### src/rtl/home_inventory_pkg.sv
// Shared constants for the multi-channel home-inventory Wishbone register block:
// register map, identification words, IRQ bit positions and the byte-lane merge helper.
package home_inventory_pkg;

  localparam logic [31:0] HI_ID      = 32'h4849_4348;
  localparam logic [31:0] HI_VERSION = 32'h0000_0002;

  localparam logic [11:0] ADR_ID         = 12'h000;
  localparam logic [11:0] ADR_VERSION    = 12'h004;
  localparam logic [11:0] ADR_CTRL       = 12'h100;
  localparam logic [11:0] ADR_IRQ_EN     = 12'h104;
  localparam logic [11:0] ADR_STATUS     = 12'h108;
  localparam logic [11:0] ADR_IRQ_ST     = 12'h10C;
  localparam logic [11:0] ADR_ADC_CFG    = 12'h200;
  localparam logic [11:0] ADR_ADC_CMD    = 12'h204;
  localparam logic [11:0] ADR_SNAP_SEQ   = 12'h208;
  localparam logic [11:0] ADR_RAW_BASE   = 12'h210;
  localparam logic [11:0] ADR_TARE_BASE  = 12'h300;
  localparam logic [11:0] ADR_SCALE_BASE = 12'h320;
  localparam logic [11:0] ADR_EVT_BASE   = 12'h400;

  localparam int IRQ_SNAP = 0;
  localparam int IRQ_EVT  = 1;
  localparam int IRQ_OVF  = 2;

  localparam logic [31:0] SCALE_RESET = 32'h0001_0000;

  function automatic logic [31:0] apply_sel(input logic [31:0] old_v,
                                            input logic [31:0] new_v,
                                            input logic [3:0]  sel);
    logic [31:0] r;
    for (int b = 0; b < 4; b++)
      r[8*b +: 8] = sel[b] ? new_v[8*b +: 8] : old_v[8*b +: 8];
    return r;
  endfunction

endpackage

### src/rtl/hi_evt_counter.sv
// One saturating event counter. o_ovf flags the pulse that reaches the ceiling
// as well as any pulse arriving while already saturated; a clear swallows a same-edge pulse.
module hi_evt_counter #(
  parameter int EVT_W = 16
) (
  input  logic             i_clk,
  input  logic             i_rst_n,
  input  logic             i_pulse,
  input  logic             i_en,
  input  logic             i_clr,
  output logic [EVT_W-1:0] o_cnt,
  output logic             o_evt,
  output logic             o_ovf
);

  localparam logic [EVT_W-1:0] MAX = '1;

  logic [EVT_W-1:0] r_cnt;

  assign o_cnt = r_cnt;
  assign o_evt = i_pulse & i_en;
  assign o_ovf = o_evt & ~i_clr & ((r_cnt == MAX) || (r_cnt == MAX - 1'b1));

  always_ff @(posedge i_clk) begin
    if (!i_rst_n)
      r_cnt <= '0;
    else if (i_clr)
      r_cnt <= '0;
    else if (o_evt && (r_cnt != MAX))
      r_cnt <= r_cnt + 1'b1;
  end

endmodule

### src/rtl/home_inventory_wb_mc.sv
// Wishbone register block for NUM_CH measurement channels: live ADC capture with atomic
// snapshot, per-channel tare/scale, saturating event counters and a W1C level interrupt.
module home_inventory_wb_mc
  import home_inventory_pkg::*;
#(
  parameter int NUM_CH = 4,
  parameter int RAW_W  = 24,
  parameter int EVT_W  = 16
) (
  input  logic                  wb_clk_i,
  input  logic                  wb_rst_ni,
  input  logic                  wbs_stb_i,
  input  logic                  wbs_cyc_i,
  input  logic                  wbs_we_i,
  input  logic [3:0]            wbs_sel_i,
  input  logic [31:0]           wbs_adr_i,
  input  logic [31:0]           wbs_dat_i,
  output logic                  wbs_ack_o,
  output logic [31:0]           wbs_dat_o,
  input  logic [7:0]            core_status,
  input  logic                  adc_valid_i,
  input  logic [2:0]            adc_ch_i,
  input  logic [RAW_W-1:0]      adc_data_i,
  input  logic [NUM_CH-1:0]     evt_pulse_i,
  output logic                  ctrl_enable,
  output logic                  ctrl_start,
  output logic [2:0]            irq_en,
  output logic                  irq_o,
  output logic [32*NUM_CH-1:0]  tare_o,
  output logic [32*NUM_CH-1:0]  scale_o
);

  logic                    r_ack, r_enable, r_start;
  logic [31:0]             r_dat;
  logic [2:0]              r_irq_en, r_irq_st;
  logic [3:0]              r_active;
  logic [15:0]             r_seq;
  logic signed [RAW_W-1:0] r_live   [NUM_CH];
  logic [31:0]             r_shadow [NUM_CH];
  logic [31:0]             r_tare   [NUM_CH];
  logic [31:0]             r_scale  [NUM_CH];

  logic              w_acc, w_wr, w_snap, w_clr_evt, w_smp_ok;
  logic [11:0]       w_off;
  logic [2:0]        w_idx, w_raw_idx, w_irq_set, w_irq_clr;
  logic              w_idx_ok, w_raw_hit, w_tare_hit, w_scale_hit, w_evt_hit;
  logic [NUM_CH-1:0] w_evt, w_ovf;
  logic [EVT_W-1:0]  w_cnt [NUM_CH];
  logic [31:0]       w_rdata;
  logic              w_unused;

  // Only the 4 KiB window below bit 12 is decoded; the upstream slave decode selects the block.
  assign w_off     = {wbs_adr_i[11:2], 2'b00};
  assign w_unused  = ^{wbs_adr_i[31:12], wbs_adr_i[1:0]};
  assign w_idx     = wbs_adr_i[4:2];
  assign w_raw_idx = wbs_adr_i[4:2] - 3'd4;
  assign w_idx_ok  = int'(w_idx) < NUM_CH;

  assign w_raw_hit   = (w_off >= ADR_RAW_BASE) && (w_off < ADR_RAW_BASE + 12'h020) &&
                       (int'(w_raw_idx) < NUM_CH);
  assign w_tare_hit  = (w_off[11:5] == ADR_TARE_BASE[11:5])  && w_idx_ok;
  assign w_scale_hit = (w_off[11:5] == ADR_SCALE_BASE[11:5]) && w_idx_ok;
  assign w_evt_hit   = (w_off[11:5] == ADR_EVT_BASE[11:5])   && w_idx_ok;

  assign w_acc     = wbs_cyc_i & wbs_stb_i & ~r_ack;
  assign w_wr      = w_acc & wbs_we_i;
  assign w_snap    = w_wr && (w_off == ADR_ADC_CMD) && wbs_sel_i[0] && wbs_dat_i[0];
  assign w_clr_evt = w_wr && (w_off == ADR_ADC_CMD) && wbs_sel_i[0] && wbs_dat_i[1];
  assign w_smp_ok  = adc_valid_i && (int'(adc_ch_i) < NUM_CH) && ({1'b0, adc_ch_i} < r_active);

  assign w_irq_set = {|w_ovf, |w_evt, w_snap};
  assign w_irq_clr = (w_wr && (w_off == ADR_IRQ_ST) && wbs_sel_i[0]) ? wbs_dat_i[2:0] : 3'd0;

  for (genvar n = 0; n < NUM_CH; n++) begin : g_ch
    hi_evt_counter #(.EVT_W(EVT_W)) u_cnt (
      .i_clk   (wb_clk_i),
      .i_rst_n (wb_rst_ni),
      .i_pulse (evt_pulse_i[n]),
      .i_en    (r_enable),
      .i_clr   (w_clr_evt),
      .o_cnt   (w_cnt[n]),
      .o_evt   (w_evt[n]),
      .o_ovf   (w_ovf[n])
    );
    assign tare_o[32*n +: 32]  = r_tare[n];
    assign scale_o[32*n +: 32] = r_scale[n];
  end

  always_comb begin
    w_rdata = '0;
    case (w_off)
      ADR_ID:       w_rdata = HI_ID;
      ADR_VERSION:  w_rdata = HI_VERSION;
      ADR_CTRL:     w_rdata = {31'd0, r_enable};
      ADR_IRQ_EN:   w_rdata = {29'd0, r_irq_en};
      ADR_STATUS:   w_rdata = {24'd0, core_status};
      ADR_IRQ_ST:   w_rdata = {29'd0, r_irq_st};
      ADR_ADC_CFG:  w_rdata = {28'd0, r_active};
      ADR_SNAP_SEQ: w_rdata = {16'd0, r_seq};
      default:      w_rdata = '0;
    endcase
    for (int n = 0; n < NUM_CH; n++) begin
      if (w_raw_hit   && (w_raw_idx == 3'(n))) w_rdata = r_shadow[n];
      if (w_tare_hit  && (w_idx == 3'(n)))     w_rdata = r_tare[n];
      if (w_scale_hit && (w_idx == 3'(n)))     w_rdata = r_scale[n];
      if (w_evt_hit   && (w_idx == 3'(n)))     w_rdata = 32'(w_cnt[n]);
    end
  end

  always_ff @(posedge wb_clk_i) begin
    if (!wb_rst_ni) begin
      r_ack    <= 1'b0;
      r_dat    <= '0;
      r_enable <= 1'b0;
      r_start  <= 1'b0;
      r_irq_en <= '0;
      r_irq_st <= '0;
      r_active <= 4'(NUM_CH);
      r_seq    <= '0;
    end else begin
      r_ack   <= w_acc;
      r_start <= w_wr && (w_off == ADR_CTRL) && wbs_sel_i[0] && wbs_dat_i[1];
      if (w_acc) r_dat <= w_rdata;
      if (w_wr && (w_off == ADR_CTRL)    && wbs_sel_i[0]) r_enable <= wbs_dat_i[0];
      if (w_wr && (w_off == ADR_IRQ_EN)  && wbs_sel_i[0]) r_irq_en <= wbs_dat_i[2:0];
      if (w_wr && (w_off == ADR_ADC_CFG) && wbs_sel_i[0]) r_active <= wbs_dat_i[3:0];
      if (w_snap) r_seq <= r_seq + 16'd1;
      // A set on the same edge as its W1C clear wins.
      r_irq_st <= (r_irq_st & ~w_irq_clr) | w_irq_set;
    end
  end

  always_ff @(posedge wb_clk_i) begin
    if (!wb_rst_ni) begin
      for (int n = 0; n < NUM_CH; n++) begin
        r_live[n]   <= '0;
        r_shadow[n] <= '0;
        r_tare[n]   <= '0;
        r_scale[n]  <= SCALE_RESET;
      end
    end else begin
      for (int n = 0; n < NUM_CH; n++) begin
        if (w_smp_ok && (adc_ch_i == 3'(n))) r_live[n] <= adc_data_i;
        // Shadow takes the pre-edge live value, so a same-edge sample is not included.
        if (w_snap) r_shadow[n] <= 32'(r_live[n]);
        if (w_wr && w_tare_hit && (w_idx == 3'(n)))
          r_tare[n] <= apply_sel(r_tare[n], wbs_dat_i, wbs_sel_i);
        if (w_wr && w_scale_hit && (w_idx == 3'(n)))
          r_scale[n] <= apply_sel(r_scale[n], wbs_dat_i, wbs_sel_i);
      end
    end
  end

  assign wbs_ack_o   = r_ack;
  assign wbs_dat_o   = r_dat;
  assign ctrl_enable = r_enable;
  assign ctrl_start  = r_start;
  assign irq_en      = r_irq_en;
  assign irq_o       = |(r_irq_st & r_irq_en);

endmodule

### config.mk
export PLATFORM = asap7
export DESIGN_NAME = home_inventory_wb_mc
export DESIGN_NICKNAME = d
export VERILOG_FILES = /design/src/rtl/home_inventory_pkg.sv /design/src/rtl/hi_evt_counter.sv /design/src/rtl/home_inventory_wb_mc.sv
export SDC_FILE = /design/constraint.sdc
export NUM_CORES = 1
export LEC_CHECK = 0
export BUFFER_PORTS_ARGS = -buffer_cell BUFx2_ASAP7_75t_R
export CAP_MARGIN = 20
export CELL_PAD_IN_SITES_DETAIL_PLACEMENT = 1
export CELL_PAD_IN_SITES_GLOBAL_PLACEMENT = 1
export CORE_MARGIN = 1
export CORE_UTILIZATION = 46
export CORNER = TC
export DETAILED_ROUTE_END_ITERATION = 7
export PLACE_DENSITY = 0.81
export RECOVER_POWER = 25
export SYNTH_ARGS = -nofsm -noshare
export SYNTH_HDL_FRONTEND = slang
export SYNTH_SLANG_ARGS = --single-unit
### constraint.sdc
# times in ps, capacitances in fF
create_clock -name wb_clk_i -period 610 [get_ports wb_clk_i]
set_input_delay 61 -clock wb_clk_i [delete_from_list [all_inputs] [get_ports wb_clk_i]]
set_output_delay 61 -clock wb_clk_i [all_outputs]
set_load 2 [all_outputs]
==> results.py, run 1 <==
metrics = {
    "run_status": {
        "outcome": "complete, no violations",
    },
    "synth": {
        "mappedNetlistNets": 3053,
        "synthFlopType": "DFFHQNx1_ASAP7_75t_R",
        "netlist_instances": 2940,
        "ys_types": 35,
        "seq_area_frac_synth_pct": 44.5,
        "cell_area_after_technology_mapping_um2": 375,
        "synthArstFlopShare_pct": 0,
        "postSynthAreaPerCell_um2": 0.128,
        "yosysWarnings": 1,
        "ys_seq_elements": 573,
    },
    "timing": {
        "finalHoldWorstSlack_ps": 3.17,
        "totalNegativeSetupSlack_ps": 0,
        "min_period_ps": 542,
        "final-max-slew-violation-count": 0,
        "setup_viol": 0,
        "finalHoldViolCount": 0,
        "rsz_0062_raised_after_global_routing": "false",
        "final.setup_skew_ps": 16.4,
        "actual_transition_at_the_worst_max_transition_pin_ps": 223,
        "post-route-period-util_pct": 88.9,
        "fmax_mhz": 1840,
        "worst_slew_margin_rel_pct": 30.2,
    },
    "power_and_ir_drop": {
        "p_int_uw": 1620,
        "cell_area_power_density_nw_per_um2": 5020,
        "vdd_drop_max_uv": 2840,
        "switchingPower_uw": 507,
        "p_total_uw": 2130,
        "power.share.switching_pct": 23.8,
        "power_frac_seq_pct": 52.7,
        "clockPowerShare_pct": 42.0,
        "total_leakage_power_uw": 0.426,
        "pwr-share-comb_pct": 5.3,
    },
    "route": {
        "first_iter_violations": 1026,
        "via_count": 30500,
        "m3WireLength_mm": 5.79,
        "detail_route.drc_violations": 0,
        "remaining_antenna_violation_count": 0,
        "routed_length_per_placed_instance_um": 3.45,
        "wl_m4_mm": 1.56,
        "wirelength_mm": 12.4,
        "post_drt_via_cell_ratio": 8.48,
        "detailedRoute.firstPassIterationCount": 6,
        "m2Wirelength_mm": 4.53,
    },
    "cts": {
        "cts-hold-fix-buffers": 101,
        "post-cts-setup-buffers": 0,
        "cts.htree.levels": 1,
        "cts.reportedPaths.clkPinSlew_ps": 21,
        "root_buffer_master": "BUFx8_ASAP7_75t_R",
        "worstSkewPairLatency_ps": 110,
        "cts.sink_count": 573,
        "cts_made_buffers": 31,
        "cts_repair_resize_count": 0,
        "cts-root-to-sink-buffers": 3,
        "clock_tree_from_tritoncts": "built",
    },
    "global_route": {
        "pin_count_of_the_biggest_net_entering_global_routing": 224,
        "congestion_overflow_gr": 0,
        "grt_usage_pct": 15.2,
        "first_global_vias": 27800,
        "grt_pass1_wl_mm": 17.5,
    },
    "setup_path": {
        "timing.reg2reg.setup_slack_ps": 68,
        "worst_path_slowest_cell": "BUFx10_ASAP7_75t_R",
        "crit_buf_inv": 3,
        "worstSetupEndpointType": "register",
        "timing.critical_path.required_ps": 701,
        "path_cells": "NAND3x1 -> OR3x1 -> OR4x1 -> BUFx3 -> BUFx10 -> BUFx24 -> NAND2x1 -> OA211x2",
        "crit_fanout": 98,
        "timing.critical_path.from_type": "register",
        "crit_family": "buffers and inverters",
        "setup.worst_path.class": "reg2reg",
        "cp.arrival_ps": 634,
        "max_stage_delay_ps": 70,
    },
    "final_layout": {
        "insertedDiodeCount": 0,
        "signed_area_change_from_the_synthesized_netlist_to_the_final_layout_pct": 13.0,
        "finish.net_count": 3419,
        "final_util_pct": 52.5,
        "layout-drive-gt1-share_pct": 31.2,
    },
    "die": {
        "floorplan.rows": 105,
        "die_h_um": 30.6,
        "dieWidth_um": 30.6,
        "dieArea_um2": 934,
        "boundaryPins": 408,
        "placeable_core_region_um2": 808,
        "start_util_pct": 46.4,
    },
    "run": {
        "cap_violations": 0,
    },
    "placed_design": {
        "place.gp.congestion": 0.618,
        "port_buffers": 385,
        "detailed_place_hpwl_mm": 9.11,
    },
    "worst_hold_path": {
        "hp-class": "in2reg",
    },
}
[cell type report]
class	count	area (µm²)
Fill cell	5579	384
Inverter	448	19.6
Clock inverter	15	2.46
Multi-Input combinational cell	1734	175
Timing Repair Buffer	518	39.5
Sequential cell	573	167
Tap cell	263	7.67
Clock buffer	43	12.7
[sequential cells by signal, indices dropped and copies added (netlist names), 3 cells and up]
signal and flops:
r_active 4, r_tare 128, r_seq 16, r_irq_st 3, r_shadow 96, r_scale 128, wbs_dat_o 32, irq_en 3
g_ch.u_cnt.o_cnt 64, r_live 96
[cell usage in the layout (no fill, tap or decap), drive strengths merged]
| cell | synthesis | final |
|---|---|---|
| OR2 | 54 | 54 |
| OR3 | 72 | 72 |
| NOR3 | 5 | 5 |
| BUF | 185 | 561 |
| AO21 | 403 | 403 |
| OA222 | 31 | 31 |
| AND2 | 57 | 57 |
| AO32 | 12 | 12 |
| AO22 | 23 | 23 |
| OA21 | 57 | 57 |
| AOI21 | 10 | 10 |
| INV | 448 | 460 |
| AOI221 | 12 | 12 |
| NAND3 | 1 | 1 |
| NAND2 | 145 | 145 |
| AND4 | 18 | 18 |
| MAJ | 1 | 1 |
| AND5 | 9 | 9 |
| AOI211 | 9 | 9 |
| AO221 | 22 | 22 |
| CKINVDC | 0 | 3 |
| OAI22 | 9 | 9 |
| OR5 | 12 | 12 |
| OA22 | 52 | 52 |
| XNOR2 | 6 | 6 |
| OAI21 | 20 | 20 |
| AO211 | 1 | 1 |
| AOI22 | 11 | 11 |
| NOR2 | 261 | 261 |
| DFFHQN | 573 | 573 |
| OA211 | 161 | 161 |
| AND3 | 182 | 182 |
| OA33 | 21 | 21 |
| OR4 | 35 | 35 |
| XOR2 | 22 | 22 |
[kinds of logic (layout without fill, tap and decap cells)]
logic type,Yosys count,in the layout,share of synthesized area (%)
adders and majority gates,1,1,0.0350
DFF,573,573,44.5
AOI/OAI and AO/OA,854,854,25.1
xor gates and xnor gates,28,28,1.20
and+or+nand+nor,851,851,20.3
buffers and inverters,633,1024,8.83
[power by group through the flow]
| stage | sequential, µW | combinational (µW) | clock [µW] |
|---|---|---|---|
| 2_1_floorplan | 1170 | 66.2 | 0 |
| 3_3_place_gp | 1170 | 97.1 | 0 |
| 3_5_place_dp | 1170 | 98.6 | 0 |
| 4_1_cts | 1130 | 110 | 892 |
| 5_1_grt | 1120 | 116 | 922 |
| 6_report | 1120 | 112 | 895 |
[metrics by stage]
stage,cell area (µm²),instances,worst slack (ps)
6_report,424,3594,67.8
5_1_grt,424,3594,91.5
4_1_cts,423,3592,161
3_5_place_dp,401,3433,86.2
3_3_place_gp,401,3433,90.4
2_1_floorplan,375,2940,150
[cell usage after synthesis, types with 21 or more instances]
master / n / area share [%]
AND2x2_ASAP7_75t_R: 57 / 1.3
AND3x1_ASAP7_75t_R: 182 / 4.2
AO21x1_ASAP7_75t_R: 403 / 9.4
AO221x1_ASAP7_75t_R: 22 / 0.85
AO22x1_ASAP7_75t_R: 23 / 0.80
BUFx2_ASAP7_75t_R: 182 / 3.5
DFFHQNx1_ASAP7_75t_R: 573 / 45
INVx1_ASAP7_75t_R: 448 / 5.2
NAND2x1_ASAP7_75t_R: 145 / 3.4
NOR2x1_ASAP7_75t_R: 261 / 6.1
OA211x2_ASAP7_75t_R: 161 / 5.0
OA21x2_ASAP7_75t_R: 57 / 1.5
OA222x2_ASAP7_75t_R: 31 / 1.4
OA22x2_ASAP7_75t_R: 52 / 2.0
OA33x2_ASAP7_75t_R: 21 / 0.82
OR2x2_ASAP7_75t_R: 54 / 1.3
OR3x1_ASAP7_75t_R: 72 / 1.7
OR4x1_ASAP7_75t_R: 35 / 0.95
XOR2x2_ASAP7_75t_R: 22 / 0.94
[metal layers]
metal | track usage, % | up-vias | part of all wire, %
M7 | 0 | - | 0
M5 | 3.71 | 4 | 4.2
M4 | 3.98 | 417 | 13
M3 | 30.4 | 2408 | 47
M2 | 36.2 | 16900 | 37
M6 | 0 | 0 | 0.024
M1 | - | 10700 | -
[worst min-delay path, delay by kind of cell]
| kind | cells | cell delay, ps |
|---|---|---|
| AOI/OAI and AO/OA | 1 | 25 |
| buffers and inverters | 2 | 42 |
[path summary, 6_finish.rpt]
kind                                               from                       to  cells past startpoint
worst max-delay path                          wbs_ack_o           r_shadow[3][8]                      8
worst min-delay path                       wbs_dat_i[4]            r_scale[1][4]                      3
worst max register to register                wbs_ack_o           r_shadow[3][8]                      8
worst min register to register  g_ch[3].u_cnt.o_cnt[15]  g_ch[3].u_cnt.o_cnt[15]                      1
Power figures use the tool's default switching activity.
==> run 2, diff against run 1 <==
- BUFFER_PORTS_ARGS: -buffer_cell BUFx2_ASAP7_75t_R -> -buffer_cell BUFx4_ASAP7_75t_R
- CORE_UTILIZATION: 46 -> 30
- PLACE_DENSITY: 0.81 -> 0.57
==> run 2 against run 1 <==
Hold slack gained 5.2 ps. Sequential power barely moved. Critical path type unchanged. Critical path depth stayed put. Wire length increased by 14%. Critical endpoint is now r_shadow[0][9].
==> results.py, run 2 (synthesized netlist as in run 1, its figures left out) <==
metrics = {
    "final_layout": {
        "layout_top_registers": "r_scale (128), r_tare (128)",
        "filler_cell_count": 7031,
        "area_taken_by_multi_input_logic_gates_um2": 175,
        "mostFrequentLayoutCell": "DFFHQNx1_ASAP7_75t_R",
        "mostFrequentLayoutCells": "573 x DFFHQNx1_ASAP7_75t_R, 447 x INVx1_ASAP7_75t_R, 403 x AO21x1_ASAP7_75t_R, 385 x BUFx4_ASAP7_75t_R, 261 x NOR2x1_ASAP7_75t_R",
        "sequential_cell_area_um2": 167,
        "finish.net_count": 3379,
        "insertedDiodeCount": 0,
        "layout-drive-gt1-share_pct": 30.4,
        "signed_area_change_from_the_synthesized_netlist_to_the_final_layout_pct": 15.7,
    },
    "cts": {
        "cts.sink_count": 573,
        "cts.reportedPaths.clkPinSlew_ps": 18,
        "cts_made_buffers": 34,
        "post-cts-setup-buffers": 0,
        "cts-root-to-sink-buffers": 3,
        "root_buffer_master": "BUFx8_ASAP7_75t_R",
        "clock_tree_from_tritoncts": "built",
        "cts_repair_resize_count": 0,
        "cts.htree.levels": 2,
        "worstSkewPairLatency_ps": 99,
    },
    "global_route": {
        "grt_pass1_wl_mm": 19.2,
        "congestion_overflow_gr": 0,
        "pin_count_of_the_biggest_net_entering_global_routing": 122,
        "grt_usage_pct": 11.6,
        "first_global_vias": 26900,
    },
    "timing": {
        "totalNegativeSetupSlack_ps": 0,
        "final-max-slew-violation-count": 0,
        "actual_transition_at_the_worst_max_transition_pin_ps": 252,
        "rsz_0062_raised_after_global_routing": "false",
        "final.setup_skew_ps": 11.5,
        "fmax_mhz": 1800,
        "finalHoldViolCount": 0,
        "worst_slew_margin_rel_pct": 21.2,
        "setup_viol": 0,
        "worst_slack_ps": 53.7,
        "post-route-period-util_pct": 91.2,
        "min_period_ps": 556,
    },
    "route": {
        "via_count": 30200,
        "wirelength_mm": 14.1,
        "remaining_antenna_violation_count": 0,
        "detail_route.drc_violations": 0,
        "first_iter_violations": 800,
        "routed_length_per_placed_instance_um": 3.89,
        "detailedRoute.firstPassIterationCount": 4,
        "post_drt_via_cell_ratio": 8.34,
    },
    "power_and_ir_drop": {
        "p_int_uw": 1690,
        "power_frac_seq_pct": 51.4,
        "clockPowerShare_pct": 43.2,
        "pwr-share-comb_pct": 5.3,
        "total_leakage_power_uw": 0.457,
        "power.share.switching_pct": 22.9,
        "vdd_drop_max_uv": 2050,
        "cell_area_power_density_nw_per_um2": 5050,
        "switchingPower_uw": 502,
    },
    "setup_path": {
        "setup.worst_path.class": "reg2reg",
        "worst_path_slowest_cell": "BUFx3_ASAP7_75t_R",
        "cp.arrival_ps": 637,
        "timing.critical_path.required_ps": 691,
        "crit_fanout": 95,
        "worstRegToRegCells": 8,
        "path_cells": "NAND3x1 -> OR3x1 -> OR4x1 -> BUFx2 -> BUFx24 -> BUFx3 -> NAND2x1 -> OA211x2",
        "max_stage_delay_ps": 87,
        "timing.reg2reg.setup_slack_ps": 54,
        "worstSetupEndpointType": "register",
        "timing.critical_path.from_type": "register",
    },
    "die": {
        "floorplan.rows": 130,
        "placeable_core_region_um2": 1240,
        "die_h_um": 37.4,
        "dieArea_um2": 1400,
        "start_util_pct": 30.3,
        "boundaryPins": 408,
        "dieWidth_um": 37.4,
    },
    "run": {
        "cap_violations": 0,
    },
    "placed_design": {
        "detailed_place_hpwl_mm": 10.6,
        "place.gp.congestion": 0.607,
        "port_buffers": 385,
        "pre_cts_ws_ps": 78.4,
    },
    "worst_hold_path": {
        "whs_path_depth": 2,
        "hp-class": "in2reg",
    },
    "run_status": {
        "outcome": "complete, no violations",
    },
}
-- run 2: area by class of cell --
cell class,count,area share [%]
multi-input cells,1734,40.3
repair buffers,475,10.8
well taps,326,2.19
flip-flops and latches,573,38.5
clock buffers,56,3.45
inverters,448,4.52
clock inverters,5,0.215
-- run 2: worst paths after layout --
| check | start | endpoint |
|---|---|---|
| max | wbs_ack_o | r_shadow[0][9] |
| min | wbs_dat_i[3] | r_tare[0][3] |
| max reg2reg | wbs_ack_o | r_shadow[0][9] |
| min reg2reg | g_ch[2].u_cnt.o_cnt[7] | g_ch[2].u_cnt.o_cnt[7] |
-- run 2: worst max-delay path: cells and delay by family, from the launching register on --
family,cells,cell delay [ps]
compound gates,1,30
buf+inv,3,207
flops,1,65
simple gates,4,147
-- run 2: layer usage --
layer / up-vias / routed length (µm) / GRT usage [%]
M4: 352 / 1220 / 3.08
M3: 1950 / 6480 / 22.6
M2: 17200 / 5920 / 28.7
M7: - / 0 / 0
M6: 0 / 0 / 0
M1: 10700 / - / -
M5: 2 / 468 / 2.32
-- run 2: through the flow --
step                instances  hold slack [ps]  total power, µW  instance area (µm²)  util [%]
finish                   3617             8.39             2190                  434      35.0
global route             3617             2.26             2230                  434      35.0
CTS                      3616             1.22             2200                  434      35.0
detailed placement       3503             58.0             1280                  414      33.4
global placement         3503             57.6             1280                  414      33.4
floorplan                2940             54.2             1230                  375         -
-- run 2: power by group through the flow --
stage,Combinational (µW),Sequential (µW),Clock (µW)
after floorplan,66.2,1170,0
after global placement,110,1170,0
after detailed placement,111,1170,0
after CTS,117,1130,953
after global routing,122,1130,983
final,117,1130,948
-- run 2: repair_timing --
item,CTS,global route
endpoints found under the hold margin,267,0
setup endpoints to repair,0,0
hold buffers,52,0
==> run 3, diff against run 2 <==
- PLACE_DENSITY: 0.57 -> 0.6
- clock period: 610 -> 495 ps (I/O delays scaled with it)
==> run 3 against run 2 <==
The flow now finishes with violations (slew limit). Maximum frequency up 31%. Global-route usage decreased by 0.066 points. Cell count rose by 2.8%. Die area unchanged. Worst setup slack better by 15 ps. Critical path depth shrank 1. Design area increased by 1.6%. Clock-buffer cell count fell by 6. Sequential share of layout area decreased by 0.60 points. Via count rose by 0.75%. Power increased by 21%. Largest cell class unchanged.
==> results.py, run 3 (synthesized netlist as in run 1, its figures left out) <==
metrics = {
    "setup_path": {
        "startpoint": "wbs_ack_o",
        "cp.arrival_ps": 514,
        "setup.worst_path.end": "r_tare[0][22]",
        "timing.reg2reg.setup_slack_ps": 69,
        "crit_buf_inv": 1,
        "worstRegToRegCells": 7,
        "max_stage_delay_ps": 79,
        "worst_path_slowest_cell": "OR5x1_ASAP7_75t_R",
        "timing.critical_path.from_type": "register",
        "r2r-start": "wbs_ack_o",
        "critical_path.reg2reg.endpoint": "r_tare[0][22]",
        "crit_family": "simple AND/OR/NAND/NOR gates",
        "timing.critical_path.required_ps": 583,
        "crit_fanout": 32,
        "path_cells": "NAND3x1 -> BUFx3 -> OR5x1 -> NOR2x1 -> AO21x1 -> NOR2x1 -> AO21x1",
        "cp.depth": 7,
        "setup.worst_path.class": "reg2reg",
        "worstSetupEndpointType": "register",
    },
    "die": {
        "boundaryPins": 408,
        "dieArea_um2": 1400,
        "dieWidth_um": 37.4,
        "start_util_pct": 30.3,
        "placeable_core_region_um2": 1240,
        "die_h_um": 37.4,
        "floorplan.rows": 130,
    },
    "cts": {
        "cts-root-to-sink-buffers": 3,
        "post-cts-setup-buffers": 0,
        "cts.reportedPaths.clkPinSlew_ps": 19,
        "root_buffer_master": "BUFx8_ASAP7_75t_R",
        "cts.htree.levels": 2,
        "clock_tree_from_tritoncts": "built",
        "cts.sink_count": 573,
        "cts_repair_resize_count": 0,
        "worstSkewPairLatency_ps": 98,
        "cts_made_buffers": 35,
    },
    "timing": {
        "min_period_ps": 426,
        "rsz_0062_raised_after_global_routing": "false",
        "actual_transition_at_the_worst_max_transition_pin_ps": 325,
        "final.setup_skew_ps": 9.70,
        "fmax_mhz": 2350,
        "setup_viol": 0,
        "post-route-period-util_pct": 86.0,
        "finalHoldViolCount": 0,
        "worst_slew_margin_rel_pct": -1.47,
        "final-max-slew-violation-count": 18,
        "totalNegativeSetupSlack_ps": 0,
    },
    "worst_hold_path": {
        "hp-class": "in2reg",
    },
    "global_route": {
        "grt_most_used_layer": "M2",
        "pin_count_of_the_biggest_net_entering_global_routing": 148,
        "grt_usage_pct": 11.6,
        "grt_pass1_wl_mm": 19.1,
        "m2_usage_pct": 29.4,
        "first_global_vias": 26500,
        "grt_use_m3_pct": 22.1,
        "m4_usage_pct": 2.91,
        "congestion_overflow_gr": 0,
    },
    "final_layout": {
        "mostFrequentLayoutCell": "DFFHQNx1_ASAP7_75t_R",
        "layout_top_registers": "r_scale (128), r_tare (128)",
        "signed_area_change_from_the_synthesized_netlist_to_the_final_layout_pct": 17.5,
        "insertedDiodeCount": 0,
        "mostFrequentLayoutCells": "573 x DFFHQNx1_ASAP7_75t_R, 447 x INVx1_ASAP7_75t_R, 403 x AO21x1_ASAP7_75t_R, 385 x BUFx4_ASAP7_75t_R, 261 x NOR2x1_ASAP7_75t_R",
        "layout-drive-gt1-share_pct": 32.5,
        "finish.net_count": 3480,
    },
    "run_status": {
        "failed_checks": "slew limit",
        "outcome": "finished with violations",
    },
    "placed_design": {
        "port_buffers": 385,
        "place.gp.congestion": 0.608,
        "detailed_place_hpwl_mm": 10.5,
    },
    "route": {
        "first_iter_violations": 871,
        "post_drt_via_cell_ratio": 8.18,
        "detailedRoute.firstPassIterationCount": 4,
        "routed_length_per_placed_instance_um": 3.76,
        "remaining_antenna_violation_count": 0,
        "via_count": 30400,
        "detail_route.drc_violations": 0,
        "wirelength_mm": 14.0,
    },
    "power_and_ir_drop": {
        "p_total_uw": 2650,
        "cell_area_power_density_nw_per_um2": 6000,
        "total_leakage_power_uw": 0.467,
        "vdd_drop_max_uv": 2670,
    },
    "run": {
        "cap_violations": 0,
    },
}
-- run 3: power breakdown --
part           switching, µW  internal [µW]
sequential              4.99           1380
combinational           93.7           60.6
clock                    534            570
-- run 3: cell type report --
class | instances | area, µm²
timing repair buffer | 575 | 55.2
clock inverter | 12 | 1.57
multi-input combinational | 1734 | 175
fill | 7190 | 798
clock buffer | 50 | 13.1
sequential | 573 | 167
tap | 326 | 9.51
inverter | 448 | 19.6
-- run 3: worst min-delay path by stage --
stage,cells after the start,end,slack [ps],start
after floorplan,1,r_scale[0][16],54,r_scale[0][16]
after global placement,1,g_ch[3].u_cnt.o_cnt[15],57,g_ch[3].u_cnt.o_cnt[15]
after detailed placement,1,g_ch[2].u_cnt.o_cnt[15],57,g_ch[2].u_cnt.o_cnt[15]
after CTS,3,r_scale[2][31],0.3,wbs_dat_i[31]
after global routing,3,r_tare[2][4],0.8,wbs_dat_i[4]
final,3,r_tare[2][5],8,wbs_dat_i[5]
-- run 3: repair_timing --
item	CTS	global route
setup endpoints to repair	0	0
hold endpoints to repair	366	0
hold buffers	110	0
-- run 3: worst reg2reg max path, stage by stage (launching register included) --
cell and delay, ps:
DFFHQNx1_ASAP7_75t_R 63, NAND3x1_ASAP7_75t_R 22, BUFx3_ASAP7_75t_R 56, OR5x1_ASAP7_75t_R 88
NOR2x1_ASAP7_75t_R 54, AO21x1_ASAP7_75t_R 78, NOR2x1_ASAP7_75t_R 29, AO21x1_ASAP7_75t_R 25
-- run 3: metal layers --
layer  vias to the layer above  wire (µm)  share of wire (%)
M1                       10900          -                  -
M2                       17400       6060                 43
M3                        1792       6310                 45
M4                         316       1200                8.6
M5                           6        416                3.0
M6                           6          0                  0
M7                           -          4              0.029
-- run 3: per-stage QoR --
stage	cells	setup slack, ps	util (%)	hold slack, ps	cell area [µm²]
6_report	3718	69.1	35.6	7.62	441
5_1_grt	3718	55.1	35.6	0.801	441
4_1_cts	3718	70.5	35.6	0.306	441
3_5_place_dp	3546	17.6	33.8	57.2	418
3_3_place_gp	3546	17.4	33.8	57.3	418
2_1_floorplan	2940	46.5	-	54.2	375
